$ cat src/rtl/rf_write_arbiter_if.sv
// Bundles the FU-side request bus and RF-side write-port bus of rf_write_arbiter.
// Ports (slave = arbiter side): fu2arb_write_{vld,reg_id,data} in, fu2arb_write_rdy out,
//   arb2rf_write_rdy in, arb2rf_write_{vld,reg_id,data,fu} out, reg_write_back out.
interface rf_write_arbiter_if #(
  parameter int NUM_FU      = 4,
  parameter int NUM_WR_PORT = 2,
  parameter int REG_BIT     = 16,
  parameter int NUM_REG     = 8
);
  localparam int REG_ID_BIT = $clog2(NUM_REG);
  localparam int FU_ID_BIT  = $clog2(NUM_FU);

  logic [NUM_FU-1:0]                 fu2arb_write_vld;
  logic [NUM_FU-1:0]                 fu2arb_write_rdy;
  logic [NUM_FU*REG_ID_BIT-1:0]      fu2arb_write_reg_id;
  logic [NUM_FU*REG_BIT-1:0]         fu2arb_write_data;
  logic [NUM_WR_PORT-1:0]            arb2rf_write_vld;
  logic [NUM_WR_PORT-1:0]            arb2rf_write_rdy;
  logic [NUM_WR_PORT*REG_ID_BIT-1:0] arb2rf_write_reg_id;
  logic [NUM_WR_PORT*REG_BIT-1:0]    arb2rf_write_data;
  logic [NUM_WR_PORT*FU_ID_BIT-1:0]  arb2rf_write_fu;
  logic [NUM_REG-1:0]                reg_write_back;

  // Arbiter side.
  modport slave (
    input  fu2arb_write_vld, fu2arb_write_reg_id, fu2arb_write_data, arb2rf_write_rdy,
    output fu2arb_write_rdy, arb2rf_write_vld, arb2rf_write_reg_id, arb2rf_write_data,
           arb2rf_write_fu, reg_write_back
  );

  // Environment side (FUs + register file).
  modport master (
    output fu2arb_write_vld, fu2arb_write_reg_id, fu2arb_write_data, arb2rf_write_rdy,
    input  fu2arb_write_rdy, arb2rf_write_vld, arb2rf_write_reg_id, arb2rf_write_data,
           arb2rf_write_fu, reg_write_back
  );
endinterface

$ cat src/rtl/rf_write_arbiter.sv
// Round-robin arbiter funnelling NUM_FU write requests onto NUM_WR_PORT register-file ports.
// Latency: 1 cycle from FU handshake to arb2rf_write_vld; a port drains and refills in one cycle.
// Backpressure: a port held by !arb2rf_write_rdy keeps its entry stable; FUs are granted only onto free ports.
// Ports: clk, rst (async, active high); arb_if (slave modport) carries the FU request bus,
//   the per-port RF write bus with source-FU tag, and the reg_write_back completion vector.
module rf_write_arbiter #(
  parameter int NUM_FU      = 4,
  parameter int NUM_WR_PORT = 2,
  parameter int REG_BIT     = 16,
  parameter int NUM_REG     = 8
) (
  input  logic              clk,
  input  logic              rst,
  rf_write_arbiter_if.slave arb_if
);
  localparam int REG_ID_BIT = $clog2(NUM_REG);
  localparam int FU_ID_BIT  = $clog2(NUM_FU);

  typedef struct packed {
    logic                  vld;
    logic [REG_ID_BIT-1:0] reg_id;
    logic [REG_BIT-1:0]    data;
    logic [FU_ID_BIT-1:0]  fu;
  } hold_t;

  hold_t                  hold_q [NUM_WR_PORT];
  hold_t                  hold_d [NUM_WR_PORT];
  logic [FU_ID_BIT-1:0]   rr_ptr_q;
  logic [FU_ID_BIT-1:0]   rr_ptr_d;
  logic [NUM_WR_PORT-1:0] port_fire;
  logic [NUM_WR_PORT-1:0] port_free;
  logic [NUM_WR_PORT-1:0] port_load;
  logic [FU_ID_BIT-1:0]   port_src [NUM_WR_PORT];
  logic [NUM_FU-1:0]      grant;

  // A port is free when empty or when its entry is being accepted right now,
  // which lets it refill in the same cycle it drains.
  always_comb begin
    port_fire = '0;
    port_free = '0;
    for (int p = 0; p < NUM_WR_PORT; p++) begin
      port_fire[p] = hold_q[p].vld & arb_if.arb2rf_write_rdy[p];
      port_free[p] = ~hold_q[p].vld | port_fire[p];
    end
  end

  // Scan FUs starting at rr_ptr; each requester takes the lowest-index free port
  // not yet claimed this cycle. Grants never look at fu2arb_write_rdy.
  always_comb begin
    logic [NUM_WR_PORT-1:0] taken;
    logic                   placed;
    logic [FU_ID_BIT-1:0]   idx;
    grant     = '0;
    port_load = '0;
    taken     = '0;
    placed    = 1'b0;
    idx       = '0;
    rr_ptr_d  = rr_ptr_q;
    for (int p = 0; p < NUM_WR_PORT; p++) begin
      port_src[p] = '0;
    end
    for (int k = 0; k < NUM_FU; k++) begin
      idx    = FU_ID_BIT'((int'(rr_ptr_q) + k) % NUM_FU);
      placed = 1'b0;
      if (arb_if.fu2arb_write_vld[idx]) begin
        for (int p = 0; p < NUM_WR_PORT; p++) begin
          if (!placed && port_free[p] && !taken[p]) begin
            taken[p]     = 1'b1;
            placed       = 1'b1;
            port_load[p] = 1'b1;
            port_src[p]  = idx;
          end
        end
        if (placed) begin
          grant[idx] = 1'b1;
          rr_ptr_d   = FU_ID_BIT'((int'(idx) + 1) % NUM_FU);
        end
      end
    end
  end

  always_comb begin
    for (int p = 0; p < NUM_WR_PORT; p++) begin
      hold_d[p] = hold_q[p];
      if (port_load[p]) begin
        hold_d[p].vld    = 1'b1;
        hold_d[p].reg_id = arb_if.fu2arb_write_reg_id[int'(port_src[p])*REG_ID_BIT +: REG_ID_BIT];
        hold_d[p].data   = arb_if.fu2arb_write_data[int'(port_src[p])*REG_BIT +: REG_BIT];
        hold_d[p].fu     = port_src[p];
      end else if (port_free[p]) begin
        hold_d[p].vld = 1'b0;
      end
    end
  end

  always_ff @(posedge clk or posedge rst) begin
    if (rst) begin
      rr_ptr_q <= '0;
      for (int p = 0; p < NUM_WR_PORT; p++) begin
        hold_q[p] <= '0;
      end
    end else begin
      rr_ptr_q <= rr_ptr_d;
      for (int p = 0; p < NUM_WR_PORT; p++) begin
        hold_q[p] <= hold_d[p];
      end
    end
  end

  // Ports are all free while in reset, so the raw grant vector is masked here.
  assign arb_if.fu2arb_write_rdy = rst ? '0 : grant;

  always_comb begin
    arb_if.arb2rf_write_vld    = '0;
    arb_if.arb2rf_write_reg_id = '0;
    arb_if.arb2rf_write_data   = '0;
    arb_if.arb2rf_write_fu     = '0;
    arb_if.reg_write_back      = '0;
    for (int p = 0; p < NUM_WR_PORT; p++) begin
      arb_if.arb2rf_write_vld[p]                            = hold_q[p].vld;
      arb_if.arb2rf_write_reg_id[p*REG_ID_BIT +: REG_ID_BIT] = hold_q[p].reg_id;
      arb_if.arb2rf_write_data[p*REG_BIT +: REG_BIT]         = hold_q[p].data;
      arb_if.arb2rf_write_fu[p*FU_ID_BIT +: FU_ID_BIT]       = hold_q[p].fu;
      // Register 0 is hardwired in the RF, so its writes never signal completion.
      if (port_fire[p] && (hold_q[p].reg_id != '0)) begin
        arb_if.reg_write_back[hold_q[p].reg_id] = 1'b1;
      end
    end
  end
endmodule

$ cat src/flat_wrapper.sv
// flat-port wrapper written by rule: the top's interface ports become plain ports
module rf_write_arbiter_flat 
#(
  parameter int NUM_FU      = 4,
  parameter int NUM_WR_PORT = 2,
  parameter int REG_BIT     = 16,
  parameter int NUM_REG     = 8
)
  (clk, rst, arb_if_fu2arb_write_vld, arb_if_fu2arb_write_reg_id, arb_if_fu2arb_write_data, arb_if_arb2rf_write_rdy, arb_if_fu2arb_write_rdy, arb_if_arb2rf_write_vld, arb_if_arb2rf_write_reg_id, arb_if_arb2rf_write_data, arb_if_arb2rf_write_fu, arb_if_reg_write_back);
  rf_write_arbiter_if #(.NUM_FU(NUM_FU), .NUM_WR_PORT(NUM_WR_PORT), .REG_BIT(REG_BIT), .NUM_REG(NUM_REG)) arb_if_i ();
  input  logic clk;
  input  logic rst;
  input wire logic [$bits(arb_if_i.fu2arb_write_vld)-1:0] arb_if_fu2arb_write_vld;
  input wire logic [$bits(arb_if_i.fu2arb_write_reg_id)-1:0] arb_if_fu2arb_write_reg_id;
  input wire logic [$bits(arb_if_i.fu2arb_write_data)-1:0] arb_if_fu2arb_write_data;
  input wire logic [$bits(arb_if_i.arb2rf_write_rdy)-1:0] arb_if_arb2rf_write_rdy;
  output wire logic [$bits(arb_if_i.fu2arb_write_rdy)-1:0] arb_if_fu2arb_write_rdy;
  output wire logic [$bits(arb_if_i.arb2rf_write_vld)-1:0] arb_if_arb2rf_write_vld;
  output wire logic [$bits(arb_if_i.arb2rf_write_reg_id)-1:0] arb_if_arb2rf_write_reg_id;
  output wire logic [$bits(arb_if_i.arb2rf_write_data)-1:0] arb_if_arb2rf_write_data;
  output wire logic [$bits(arb_if_i.arb2rf_write_fu)-1:0] arb_if_arb2rf_write_fu;
  output wire logic [$bits(arb_if_i.reg_write_back)-1:0] arb_if_reg_write_back;
  assign arb_if_i.fu2arb_write_vld = arb_if_fu2arb_write_vld;
  assign arb_if_i.fu2arb_write_reg_id = arb_if_fu2arb_write_reg_id;
  assign arb_if_i.fu2arb_write_data = arb_if_fu2arb_write_data;
  assign arb_if_i.arb2rf_write_rdy = arb_if_arb2rf_write_rdy;
  assign arb_if_fu2arb_write_rdy = arb_if_i.fu2arb_write_rdy;
  assign arb_if_arb2rf_write_vld = arb_if_i.arb2rf_write_vld;
  assign arb_if_arb2rf_write_reg_id = arb_if_i.arb2rf_write_reg_id;
  assign arb_if_arb2rf_write_data = arb_if_i.arb2rf_write_data;
  assign arb_if_arb2rf_write_fu = arb_if_i.arb2rf_write_fu;
  assign arb_if_reg_write_back = arb_if_i.reg_write_back;
  rf_write_arbiter #(.NUM_FU(NUM_FU), .NUM_WR_PORT(NUM_WR_PORT), .REG_BIT(REG_BIT), .NUM_REG(NUM_REG)) u_core (.clk(clk), .rst(rst), .arb_if(arb_if_i));
endmodule
$ cat config.mk
export PLATFORM = ihp-sg13g2
export DESIGN_NAME = rf_write_arbiter_flat
export DESIGN_NICKNAME = d
export VERILOG_FILES = /design/src/rtl/rf_write_arbiter_if.sv /design/src/rtl/rf_write_arbiter.sv /design/src/flat_wrapper.sv
export SDC_FILE = /design/constraint.sdc
export NUM_CORES = 1
export LEC_CHECK = 0
export ABC_AREA = 1
export BUFFER_PORTS_ARGS = -buffer_cell sg13g2_buf_2
export CAP_MARGIN = 20
export CORE_MARGIN = 22
export CORE_UTILIZATION = 30
export CTS_BUF_LIST = sg13g2_buf_16
export DETAILED_ROUTE_END_ITERATION = 8
export GPL_TIMING_DRIVEN = 0
export PLACE_DENSITY_LB_ADDON = 0.1
export SETUP_SLACK_MARGIN = 0.05
export SLEW_MARGIN = 10
export SYNTH_ARGS = -nofsm -noshare
export SYNTH_HDL_FRONTEND = slang
export SYNTH_SLANG_ARGS = --single-unit
$ cat constraint.sdc
create_clock -name clk -period 1.7 [get_ports clk]
set_input_delay 0.17 -clock clk [delete_from_list [all_inputs] [get_ports clk]]
set_output_delay 0.17 -clock clk [all_outputs]
set_load 0.03 [all_outputs]
$ cat ihp-sg13g2_excerpts/config.mk
# Some lines of ihp-sg13g2/config.mk
# A value set with ?= is a default, which the design's own settings replace.
export DONT_USE_CELLS += \
sg13g2_lgcp_1 \
sg13g2_sighold \
sg13g2_slgcp_1 \
sg13g2_dfrbp_2
export IO_PLACER_V ?= Metal2
export IO_PLACER_H ?= Metal3
export CORE_MARGIN ?= 17.5
export PLACE_DENSITY ?= 0.65
export MIN_ROUTING_LAYER    ?= Metal2
export MAX_ROUTING_LAYER    ?= Metal5
$ cat ihp-sg13g2_excerpts/tech.lef
# Some lines of ihp-sg13g2/lef/sg13g2_tech.lef
LAYER Metal1
  TYPE ROUTING ;
  DIRECTION HORIZONTAL ;
  PITCH 0.42 ;
  WIDTH 0.16 ;
END Metal1
LAYER Metal2
  TYPE ROUTING ;
  DIRECTION VERTICAL ;
  PITCH 0.48 ;
  WIDTH 0.20 ;
END Metal2
LAYER Metal3
  TYPE ROUTING ;
  DIRECTION HORIZONTAL ;
  PITCH 0.42 ;
  WIDTH 0.20 ;
END Metal3
LAYER Metal4
  TYPE ROUTING ;
  DIRECTION VERTICAL ;
  PITCH 0.48 ;
  WIDTH 0.20 ;
END Metal4
LAYER Metal5
  TYPE ROUTING ;
  DIRECTION HORIZONTAL ;
  PITCH 0.42 ;
  WIDTH 0.20 ;
END Metal5
# Some lines of ihp-sg13g2/lef/sg13g2_stdcell.lef
SITE CoreSite
  CLASS CORE ;
  SIZE 0.48 BY 3.78 ;
END CoreSite
$ cat ihp-sg13g2_excerpts/setRC.tcl
# Some lines of ihp-sg13g2/setRC.tcl
# Resistance in kohm and capacitance in pF, per um of wire. Final timing uses extracted values instead.
set_layer_rc -layer Metal2 -resistance 2.53519E-03 -capacitance 1.69121E-04
set_layer_rc -layer Metal3 -resistance 1.54329E-03 -capacitance 1.82832E-04
set_layer_rc -layer Metal4 -resistance 6.31424E-04 -capacitance 1.66454E-04
set_layer_rc -layer Metal5 -resistance 6.84051E-04 -capacitance 8.57431E-05
set_wire_rc -signal -resistance 2.07259E-03 -capacitance 1.73072E-04
set_wire_rc -clock -resistance 2.48603E-03 -capacitance 1.44812E-04
$ cat ihp-sg13g2_excerpts/cells.lib
/* An excerpt, not the whole library; the values are those that the flow read. Cells: for some kinds
   of gate, the type with the most instances after synthesis of run 1. Some cells of the worst setup
   path after layout of run 1 are included. Delay tables are given for some arcs of that path, cut
   to the rows and columns near its slews and loads. Where several tables fit an arc's edges, the
   slowest sets its delay; tables that set no delay on this path are left out. Further tables are
   examples, with their first few index points only. Everything else is left out. */
/* ihp-sg13g2/lib/sg13g2_stdcell_typ_1p20V_25C.lib */
library (sg13g2_stdcell_typ_1p20V_25C) {
  delay_model : table_lookup;
  capacitive_load_unit (1,pf);
  leakage_power_unit : "1pW";
  time_unit : "1ns";
  voltage_unit : "1V";
  input_threshold_pct_fall : 50;
  input_threshold_pct_rise : 50;
  nom_temperature : 25;
  nom_voltage : 1.2;
  output_threshold_pct_fall : 50;
  output_threshold_pct_rise : 50;
  slew_lower_threshold_pct_fall : 20;
  slew_lower_threshold_pct_rise : 20;
  slew_upper_threshold_pct_fall : 80;
  slew_upper_threshold_pct_rise : 80;
  operating_conditions (sg13g2_stdcell_typ_1p20V_25C) {
    process : 1;
    temperature : 25;
    voltage : 1.2;
  }
  power_lut_template (POWER_7x7ds1) {
    variable_1 : input_transition_time;
    variable_2 : total_output_net_capacitance;
  }
  lu_table_template (TIMING_DELAY_7x7ds1) {
    variable_1 : input_net_transition;
    variable_2 : total_output_net_capacitance;
  }
  power_lut_template (passive_POWER_7x1ds1) {
    variable_1 : input_transition_time;
  }
  cell (sg13g2_a21oi_2) {
    area : 14.5152;
    pin (Y) {
      direction : "output";
      function : "!((A1*A2)+B1)";
      max_capacitance : 0.6;
      timing () {
        related_pin : "A1";
        timing_sense : negative_unate;
        timing_type : combinational;
        cell_rise (TIMING_DELAY_7x7ds1) {
          index_1 ("0.0966, 0.174");
          index_2 ("0.001, 0.0468");
          values ( \
            "0.0672979, 0.210893", \
            "0.0802396, 0.238021" \
          );
        }
      }
    }
    pin (A1) {
      direction : "input";
      capacitance : 0.00581304;
    }
    pin (A2) {
      direction : "input";
      capacitance : 0.00608028;
    }
    pin (B1) {
      direction : "input";
      capacitance : 0.00564011;
    }
  }
  cell (sg13g2_a221oi_1) {
    area : 14.5152;
    pin (Y) {
      direction : "output";
      function : "!((A1*A2)+(B1*B2)+C1)";
      max_capacitance : 0.3;
      timing () {
        related_pin : "B1";
        timing_sense : negative_unate;
        timing_type : combinational;
        when : "(A1 * !A2 * B2 * !C1)";
        cell_fall (TIMING_DELAY_7x7ds1) {
          index_1 ("0.0186, 0.0966, 0.174");
          index_2 ("0.001, 0.0234");
          values ( \
            "0.0456987, 0.140543", \
            "0.0772352, 0.182867", \
            "0.0973099, 0.22022" \
          );
        }
      }
    }
    pin (A1) {
      direction : "input";
      capacitance : 0.00296655;
    }
    pin (A2) {
      direction : "input";
      capacitance : 0.00300247;
    }
    pin (B1) {
      direction : "input";
      capacitance : 0.00292453;
    }
    pin (B2) {
      direction : "input";
      capacitance : 0.00302059;
    }
    pin (C1) {
      direction : "input";
      capacitance : 0.0028559;
    }
  }
  cell (sg13g2_buf_1) {
    area : 7.2576;
    pin (X) {
      direction : "output";
      function : "A";
      max_capacitance : 0.3;
      timing () {
        related_pin : "A";
        timing_sense : positive_unate;
        timing_type : combinational;
        cell_rise (TIMING_DELAY_7x7ds1) {
          index_1 ("0.0186, 0.0966, 0.174");
          index_2 ("0.001, 0.0234");
          values ( \
            "0.0497009, 0.115315", \
            "0.0829743, 0.149228", \
            "0.103788, 0.170779" \
          );
        }
      }
    }
    pin (A) {
      direction : "input";
      capacitance : 0.00226339;
    }
  }
  cell (sg13g2_buf_16) {
    area : 45.36;
    pin (X) {
      direction : "output";
      function : "A";
      max_capacitance : 4.8;
      timing () {
        related_pin : "A";
        timing_sense : positive_unate;
        timing_type : combinational;
        cell_fall (TIMING_DELAY_7x7ds1) {
          index_1 ("0.0186, 0.0966");
          index_2 ("0.001, 0.3744");
          values ( \
            "0.0631229, 0.12956", \
            "0.100157, 0.167888" \
          );
        }
      }
    }
    pin (A) {
      direction : "input";
      capacitance : 0.0170499;
    }
  }
  cell (sg13g2_buf_8) {
    area : 23.5872;
    pin (X) {
      direction : "output";
      function : "A";
      max_capacitance : 2.4;
      timing () {
        related_pin : "A";
        timing_sense : positive_unate;
        timing_type : combinational;
        cell_rise (TIMING_DELAY_7x7ds1) {
          index_1 ("0.0966, 0.174, 0.3294");
          index_2 ("0.001, 0.1872");
          values ( \
            "0.0936785, 0.167695", \
            "0.118276, 0.194256", \
            "0.153844, 0.234287" \
          );
        }
      }
    }
    pin (A) {
      direction : "input";
      capacitance : 0.00856578;
    }
  }
  cell (sg13g2_dfrbpq_1) {
    area : 48.9888;
    cell_leakage_power : 510.516;
    pin (Q) {
      direction : "output";
      function : "IQ";
      max_capacitance : 0.3;
    }
    pin (CLK) {
      direction : "input";
      capacitance : 0.00276968;
      internal_power () {
        rise_power (passive_POWER_7x1ds1) {
          index_1 ("0.0186, 0.0966, 0.174");
          values ( \
            "0.0110468, 0.0106605, 0.0106869" \
          );
        }
      }
    }
    pin (D) {
      direction : "input";
      capacitance : 0.00141962;
    }
    pin (RESET_B) {
      direction : "input";
      capacitance : 0.00508666;
    }
    ff (IQ,IQN) {
      clear : "RESET_B'";
      clocked_on : "CLK";
      next_state : "D";
    }
  }
  cell (sg13g2_dfrbpq_2) {
    area : 50.8032;
    pin (Q) {
      direction : "output";
      function : "IQ";
      max_capacitance : 0.6;
      timing () {
        related_pin : "CLK";
        timing_sense : non_unate;
        timing_type : rising_edge;
        cell_fall (TIMING_DELAY_7x7ds1) {
          index_1 ("0.0186, 0.0966");
          index_2 ("0.001, 0.0468, 0.078");
          values ( \
            "0.166796, 0.229169, 0.264228", \
            "0.204373, 0.266674, 0.301771" \
          );
        }
      }
    }
    pin (CLK) {
      direction : "input";
      capacitance : 0.00277906;
    }
    pin (D) {
      direction : "input";
      capacitance : 0.00142328;
    }
    pin (RESET_B) {
      direction : "input";
      capacitance : 0.00513072;
    }
    ff (IQ,IQN) {
      clear : "RESET_B'";
      clocked_on : "CLK";
      next_state : "D";
    }
  }
  cell (sg13g2_inv_1) {
    area : 5.4432;
    cell_leakage_power : 63.0032;
    pin (Y) {
      direction : "output";
      function : "!(A)";
      max_capacitance : 0.3;
    }
    pin (A) {
      direction : "input";
      capacitance : 0.00286745;
    }
  }
  cell (sg13g2_nand2_1) {
    area : 7.2576;
    cell_leakage_power : 81.2456;
    pin (Y) {
      direction : "output";
      function : "!(A*B)";
      max_capacitance : 0.3;
      internal_power () {
        related_pin : "B";
        rise_power (POWER_7x7ds1) {
          index_1 ("0.0186, 0.0966");
          index_2 ("0.001, 0.0234");
          values ( \
            "0.00191815, 0.00206323", \
            "0.00176814, 0.00192937" \
          );
        }
      }
    }
    pin (A) {
      direction : "input";
      capacitance : 0.00288593;
    }
    pin (B) {
      direction : "input";
      capacitance : 0.00297812;
    }
  }
  cell (sg13g2_nor2_2) {
    area : 10.8864;
    pin (Y) {
      direction : "output";
      function : "!(A+B)";
      max_capacitance : 0.3;
      timing () {
        related_pin : "A";
        timing_sense : negative_unate;
        timing_type : combinational;
        cell_rise (TIMING_DELAY_7x7ds1) {
          index_1 ("0.0186, 0.0966");
          index_2 ("0.0234, 0.039, 0.0648");
          values ( \
            "0.106203, 0.15156, 0.226241", \
            "0.136898, 0.183051, 0.258155" \
          );
        }
      }
    }
    pin (A) {
      direction : "input";
      capacitance : 0.00580332;
    }
    pin (B) {
      direction : "input";
      capacitance : 0.00560432;
    }
  }
}
**Cells and area after synthesis of run 1, for the excerpt's cell types**

Cells by type:

| library cell | number | area of all instances (um^2) |
|---|---|---|
| nand2_1 | 132 | 958.0 |
| inv_1 | 59 | 321.1 |
| dfrbpq_1 | 46 | 2253.5 |
| nor2_2 | 7 | 76.2 |
| buf_1 | 6 | 43.5 |
| buf_8 | 5 | 117.9 |
| buf_16 | 2 | 90.7 |
| a21oi_2 | 1 | 14.5 |
| a221oi_1 | 1 | 14.5 |
| types not in the excerpt (18) | 330 | 3028.2 |
| total | 589 | 6918.2 |

**Worst setup path after layout of run 1, arc by arc**

Extracted parasitics: loads include the wires, and delays are computed at the effective capacitance, not at the whole load.

- Kind: register -> output
- Clock arrival at the launching flip-flop: 0.1660 ns

Arcs:

| library cell | arc | edges | wire delay to the input (ns) | input slew (ns) | fanout | load (pF) | arc delay (ns) |
|---|---|---|---|---|---|---|---|
| dfrbpq_2 | CLK -> Q | rise -> fall | 0.0000 | 0.0231 | 2 | 0.0238 | 0.1998 |
| buf_16 | A -> X | fall -> fall | 0.0004 | 0.0490 | 8 | 0.0714 | 0.0897 |
| nor2_2 | A -> Y | fall -> rise | 0.0008 | 0.0293 | 4 | 0.0238 | 0.1116 |
| buf_1 | A -> X | rise -> rise | 0.0001 | 0.1120 | 1 | 0.0079 | 0.1075 |
| buf_1 | A -> X | rise -> rise | 0.0002 | 0.0436 | 1 | 0.0103 | 0.0877 |
| buf_1 | A -> X | rise -> rise | 0.0002 | 0.0509 | 1 | 0.0050 | 0.0752 |
| buf_1 | A -> X | rise -> rise | 0.0001 | 0.0307 | 1 | 0.0065 | 0.0708 |
| buf_1 | A -> X | rise -> rise | 0.0001 | 0.0356 | 1 | 0.0042 | 0.0663 |
| buf_1 | A -> X | rise -> rise | 0.0000 | 0.0272 | 1 | 0.0063 | 0.0688 |
| buf_1 | A -> X | rise -> rise | 0.0001 | 0.0347 | 1 | 0.0061 | 0.0716 |
| buf_1 | A -> X | rise -> rise | 0.0001 | 0.0344 | 1 | 0.0061 | 0.0713 |
| buf_1 | A -> X | rise -> rise | 0.0001 | 0.0343 | 1 | 0.0080 | 0.0768 |
| buf_1 | A -> X | rise -> rise | 0.0001 | 0.0415 | 1 | 0.0037 | 0.0673 |
| buf_1 | A -> X | rise -> rise | 0.0000 | 0.0256 | 1 | 0.0050 | 0.0643 |
| buf_1 | A -> X | rise -> rise | 0.0000 | 0.0297 | 1 | 0.0040 | 0.0634 |
| a221oi_1 | B1 -> Y | rise -> fall | 0.0000 | 0.0265 | 1 | 0.0088 | 0.0824 |
| a21oi_2 | A1 -> Y | fall -> rise | 0.0001 | 0.1040 | 1 | 0.0161 | 0.1160 |
| buf_8 | A -> X | rise -> rise | 0.0004 | 0.0968 | 1 | 0.0357 | 0.1073 |

- Data arrival time: 1.7673 ns
- Data required time: 1.5300 ns
- Slack: -0.2373 ns

==> impl_metrics.ini, run 1 <==
[outcome]
status = finished with violations
violations = negative setup slack

[final_layout]
drive_gt1_frac = 0.386
layout_common_cells = 148 x buf_2, 118 x buf_1, 108 x nand3_1, 94 x nand2_1, 54 x inv_1
fin_cells = 907
synthToLayoutAreaGrowth_pct = 72.9
final_common_cell = buf_2
fin_area_sq_um = 12000
diodes = 0
nets = 991

[global_routing]
grt_usage = 0.0921
gr-usage-metal4 = 0.00600
grt_pass1_vias = 5192
grt_max_degree = 9
use_metal2 = 0.214
grt_remaining_overflow = 0
grt_antenna_before_repair = 0
grt_pass1_wl_mm = 38.8
busiest_layer = Metal2
use_metal3 = 0.155

[clocking]
numCtsBuffers = 9
clk_latency_ns = 0.17
cts_buffer_depth = 2
clock_sinks = 46
clockRootBuffer = buf_16
clk_pin_slew_ns = 0.02
hold_buffers = 0
cts_tree = done
htree_levels = 3

[setup_path]
reg2reg_setup_slack_ns = -0.21
critPathArrivalTime_ns = 1.77
cp.required_ns = 1.53
crit_path_end_kind = output pin
critical_path_class = flop to output pin
r2r-end = u_core.arb_if.arb2rf_write_data[25]$_DFFE_PP0P_
critPathLaunchType = flop
reg2reg_depth = 20
worstReg2RegStart = u_core.rr_ptr_q[0]$_DFFE_PP0P_
worstPathMaxFanout = 8

[timing]
fmax_mhz = 516
maxSlewHeadroom = 0.889
tns_ns = -5.92
fin_crit_ns = 1.94
setup_viol = 44
period_share = 1.14
worstMarginPinSlew_ns = 0.278
finalMaxSlewViolations = 0
drv_fanout = 0
hold_viol = 0
finalClockSkew_ns = 0.00348
worst_slack_ns = -0.237
grt_setup_unrepaired = true

[floorplan]
taps = 0
row_count = 39
ios = 140
core_sq_um = 22400
dieArea_sq_um = 38400
start_util = 0.309
die_h_um = 196
die_w_um = 196

[synthesis]
synth_fp_nets = 673
synth_cell_types = 27
yosysWarnings = 1
syn_area_sq_um = 6920
synthCells = 589
ys_seq_elements = 46
syn_area_per_cell_sq_um = 11.7
ys_seq_area_frac = 0.326

[place]
gp_congestion = 0.563
dp_hpwl_mm = 19.6
dp.cells = 765
dpl-instance-area_sq_um = 8450
port_buffers = 138

[route]
wire_per_inst_um = 30.4
vias = 5215
remaining_drc_errors = 0
detail_route.vias_per_cell = 5.75
first_iter_violations = 340
antenna_left = 0
drt_pre_antenna_iters = 4
drt_wl_total_mm = 27.6

[hold_path]
hold_end = u_core.arb_if.arb2rf_write_data[10]$_DFFE_PP0P_
min-delay-start = arb_if_fu2arb_write_data[58]
holdPathStages = 3
min_path_type = input port to flop

[job]
drv_cap = 0
-- cell usage after synthesis --
master | n | area, sq um
a21o_1 | 5 | 63.5
a21oi_1 | 32 | 290
a21oi_2 | 1 | 14.5
a221oi_1 | 1 | 14.5
a22oi_1 | 2 | 21.7
and3_1 | 1 | 12.7
buf_1 | 6 | 43.5
buf_16 | 2 | 90.7
buf_2 | 13 | 118
buf_4 | 6 | 87.1
buf_8 | 5 | 118
dfrbpq_1 | 46 | 2250
inv_1 | 59 | 321
inv_2 | 4 | 29.0
inv_4 | 2 | 21.8
nand2_1 | 132 | 958
nand2_2 | 13 | 142
nand2b_1 | 49 | 445
nand3_1 | 108 | 980
nor2_1 | 35 | 254
nor2_2 | 7 | 76.2
nor2b_1 | 7 | 63.5
nor2b_2 | 3 | 38.1
nor3_1 | 11 | 99.8
o21ai_1 | 36 | 327
tielo | 1 | 7.26
xnor2_1 | 2 | 29.0
-- routing by layer --
metal	vias to the layer above	share of wire	routed length (um)
Metal1	2576	-	-
Metal2	2407	0.49	13400
Metal3	232	0.46	12600
Metal4	0	0.057	1560
Metal5	-	0	0
-- stage by stage --
stage | utilization | worst slack (ns) | hold WS [ns]
6_report | 0.535 | -0.237 | 0.216
5_1_grt | 0.535 | -0.377 | 0.210
4_1_cts | 0.503 | -0.130 | 0.194
3_5_place_dp | 0.378 | -0.919 | 0.293
3_3_place_gp | 0.365 | -0.144 | 0.287
2_1_floorplan | - | 0.141 | 0.311
-- cells by family (layout without fill, tap and decap cells) --
logic type / Yosys count / after routing / synth area share
xor gates and xnor gates: 2 / 2 / 0.00420
AOI/OAI and AO/OA: 77 / 77 / 0.106
and+or+nand+nor: 366 / 366 / 0.443
DFF: 46 / 46 / 0.326
buffers and inverters: 97 / 415 / 0.120
other: 1 / 1 / 0.00105
-- registers in the layout, summed over array words and instances (netlist names) --
name / flops
u_core.arb_if.arb2rf_write_data: 32
u_core.arb_if.arb2rf_write_reg_id: 6
u_core.arb_if.arb2rf_write_fu: 4
u_core.arb_if.arb2rf_write_vld: 2
u_core.rr_ptr_q: 2
-- final cells by class --
| class | count | area (sq um) |
|---|---|---|
| Buffer | 29 | 766 |
| Clock buffer | 9 | 408 |
| Clock inverter | 2 | 10.9 |
| Fill cell | 1294 | 10400 |
| Inverter | 65 | 417 |
| Multi-Input combinational cell | 445 | 4190 |
| Sequential cell | 46 | 2260 |
| Tie cell | 1 | 7.26 |
| Timing Repair Buffer | 310 | 3910 |
-- worst max-delay path: stages (launching register included) --
cell and delay (ns):
dfrbpq_2 0.20, buf_16 0.09, nor2_2 0.11, buf_1 0.11, buf_1 0.09, buf_1 0.08
buf_1 0.07, buf_1 0.07, buf_1 0.07, buf_1 0.07, buf_1 0.07, buf_1 0.08
buf_1 0.07, buf_1 0.06, buf_1 0.06, a221oi_1 0.08, a21oi_2 0.12, buf_8 0.11
-- worst max path at each step --
| stage | end | start | slack (ns) | depth (start not counted) |
|---|---|---|---|---|
| floorplan | arb_if_fu2arb_write_rdy[0] | u_core.rr_ptr_q[0]$_DFFE_PP0P_ | 0.14 | 15 |
| global placement | u_core.arb_if.arb2rf_write_data[12]$_DFFE_PP0P_ | u_core.rr_ptr_q[0]$_DFFE_PP0P_ | -0.14 | 11 |
| detailed placement | u_core.arb_if.arb2rf_write_data[29]$_DFFE_PP0P_ | u_core.rr_ptr_q[0]$_DFFE_PP0P_ | -0.92 | 22 |
| CTS | arb_if_fu2arb_write_rdy[1] | u_core.rr_ptr_q[1]$_DFF_PP0_ | -0.13 | 20 |
| global route | arb_if_fu2arb_write_rdy[1] | u_core.rr_ptr_q[0]$_DFFE_PP0P_ | -0.38 | 15 |
| finish | arb_if_fu2arb_write_rdy[1] | u_core.rr_ptr_q[0]$_DFFE_PP0P_ | -0.24 | 17 |
-- timing repair --
item / in CTS / in global routing
setup buffers: 111 / 34
pin swaps: 71 / 57
resized for setup: 215 / 72
setup endpoints to repair: 49 / 49
Power of run 1 is not shown: default switching activity piles up to over one toggle a cycle in this logic, so the estimate is an artifact.
==> run 2: changes to the inputs <==
--- a/config.mk
+++ b/config.mk
@@ -13,8 +13,10 @@
 export CTS_BUF_LIST = sg13g2_buf_16
 export DETAILED_ROUTE_END_ITERATION = 8
 export GPL_TIMING_DRIVEN = 0
+export MAX_ROUTING_LAYER = Metal4
 export PLACE_DENSITY_LB_ADDON = 0.1
 export SETUP_SLACK_MARGIN = 0.05
+export SKIP_CTS_REPAIR_TIMING = 1
 export SLEW_MARGIN = 10
 export SYNTH_ARGS = -nofsm -noshare
 export SYNTH_HDL_FRONTEND = slang
==> run 2 against run 1 <==
The run still ends with negative setup slack unresolved. Setup slack lost 0.037 ns. Fmax shrank 1.9%. Largest cell class is now multi-input combinational cells. Hold slack gained 0.0018 ns. Non-clock buffer count shrank 72. Sequential share of layout area grew 2.4 points. Critical path type is now flop to flop. Sequential cell count is the same. Via count shrank 9.0%. Global-route usage grew 2.2 points. Clock-buffer cell count is the same. Register-to-register slack lost 0.06 ns.
==> impl_metrics.ini, run 2 (synthesized netlist as in run 1, its figures left out) <==
[setup_path]
worstPathMaxFanout = 8
critPathLaunchType = flop
reg2reg_depth = 20
critical_path_class = flop to flop
r2r-end = u_core.arb_if.arb2rf_write_data[29]$_DFFE_PP0P_
critPathArrivalTime_ns = 2.02
crit_path_end_kind = flop
cp.required_ns = 1.74
worstReg2RegStart = u_core.rr_ptr_q[0]$_DFFE_PP0P_
reg2reg_setup_slack_ns = -0.27

[timing]
grt_setup_unrepaired = true
drv_fanout = 0
whs_ns = 0.217
finalClockSkew_ns = 0.00548
fin_crit_ns = 1.97
worstMarginPinSlew_ns = 0.272
setup_viol = 42
period_share = 1.16
fmax_mhz = 507
finalMaxSlewViolations = 0
worst_slack_ns = -0.274
hold_viol = 0
maxSlewHeadroom = 0.892
tns_ns = -6.14

[route]
antenna_left = 0
detail_route.vias_per_cell = 5.68
remaining_drc_errors = 0
first_iter_violations = 268
drt_wl_total_mm = 25.0
vias = 4746
wire_per_inst_um = 29.9
drt_pre_antenna_iters = 4
wl_metal2_mm = 12.4
wl_metal4_um = 777
wl_metal3_mm = 11.8

[global_routing]
grt_usage = 0.114
grt_antenna_before_repair = 0
grt_remaining_overflow = 0
grt_pass1_vias = 4684
grt_max_degree = 9
grt_pass1_wl_mm = 34.6

[place]
dp_hpwl_mm = 19.6
port_buffers = 138
dpl-instance-area_sq_um = 8450
gp_congestion = 0.703

[final_layout]
fillers = 1414
nets = 919
final_util = 0.475
fin_area_sq_um = 10600
largest_reg_flops = 32
diodes = 0
synthToLayoutAreaGrowth_pct = 53.4
layout_common_cells = 148 x buf_2, 114 x nand2_1, 108 x nand3_1, 62 x buf_1, 55 x inv_1
drive_gt1_frac = 0.350
final_common_cell = buf_2

[clocking]
clk_latency_ns = 0.17
clockRootBuffer = buf_16
cts_tree = done
numCtsBuffers = 9
clock_sinks = 46
clk_pin_slew_ns = 0.02
htree_levels = 3
cts_buffer_depth = 2

[floorplan]
start_util = 0.309
die_w_um = 196
die_h_um = 196
taps = 0
ios = 140
row_count = 39
dieArea_sq_um = 38400
core_sq_um = 22400

[outcome]
status = finished with violations
violations = negative setup slack

[job]
drv_cap = 0

[hold_path]
min_path_type = input port to flop
holdPathStages = 3
min-delay-start = arb_if_fu2arb_write_data[47]
hold_end = u_core.arb_if.arb2rf_write_data[15]$_DFFE_PP0P_
## run 2: critical path, stage by stage (launching register included)
cell and delay (ns):
dfrbpq_2 0.19, buf_16 0.08, buf_1 0.08, nand2_2 0.06, inv_2 0.04, nor2_2 0.14
nor2_2 0.07, nor2_2 0.10, nand3_1 0.15, nand3_1 0.10, nand2_2 0.08, nand3_1 0.05
buf_4 0.10, nand2_2 0.11, buf_8 0.11, buf_16 0.08, buf_16 0.07, buf_16 0.07
nand2_2 0.03, nand3_1 0.07, nand3_1 0.06
## run 2: cell type report
cell class / instances / area, sq um / area share
clock buffers: 9 / 408 / 0.0385
plain buffers: 32 / 738 / 0.0696
flip-flops and latches: 46 / 2260 / 0.213
clock inverters: 2 / 10.9 / 0.00103
inverters: 65 / 421 / 0.0397
repair buffers: 235 / 2770 / 0.261
multi-input cells: 445 / 4000 / 0.377
tie cells: 1 / 7.26 / 0.000684
## run 2: worst max-delay path by stage
stage,slack [ns],to,cells after the start,start
2_1_floorplan,0.14,arb_if_fu2arb_write_rdy[0],15,u_core.rr_ptr_q[0]$_DFFE_PP0P_
3_3_place_gp,-0.14,u_core.arb_if.arb2rf_write_data[12]$_DFFE_PP0P_,11,u_core.rr_ptr_q[0]$_DFFE_PP0P_
3_5_place_dp,-0.92,u_core.arb_if.arb2rf_write_data[29]$_DFFE_PP0P_,22,u_core.rr_ptr_q[0]$_DFFE_PP0P_
4_1_cts,-0.94,u_core.arb_if.arb2rf_write_data[29]$_DFFE_PP0P_,22,u_core.rr_ptr_q[0]$_DFFE_PP0P_
5_1_grt,-0.40,u_core.arb_if.arb2rf_write_data[29]$_DFFE_PP0P_,20,u_core.rr_ptr_q[0]$_DFFE_PP0P_
6_report,-0.27,u_core.arb_if.arb2rf_write_data[29]$_DFFE_PP0P_,20,u_core.rr_ptr_q[0]$_DFFE_PP0P_
## run 2: per-layer routing
metal,share of wire,vias to the layer above,GRT usage
Metal3,0.47,142,0.147
Metal4,0.031,0,0.00393
Metal5,0,-,-
Metal2,0.50,2168,0.183
Metal1,-,2436,-
## run 2: through the flow
| stage | instances | setup slack, ns |
|---|---|---|
| 2_1_floorplan | 589 | 0.141 |
| 4_1_cts | 776 | -0.936 |
| 3_5_place_dp | 765 | -0.919 |
| 3_3_place_gp | 727 | -0.144 |
| 6_report | 835 | -0.274 |
| 5_1_grt | 835 | -0.400 |
Power of run 2 is left out for the same reason.
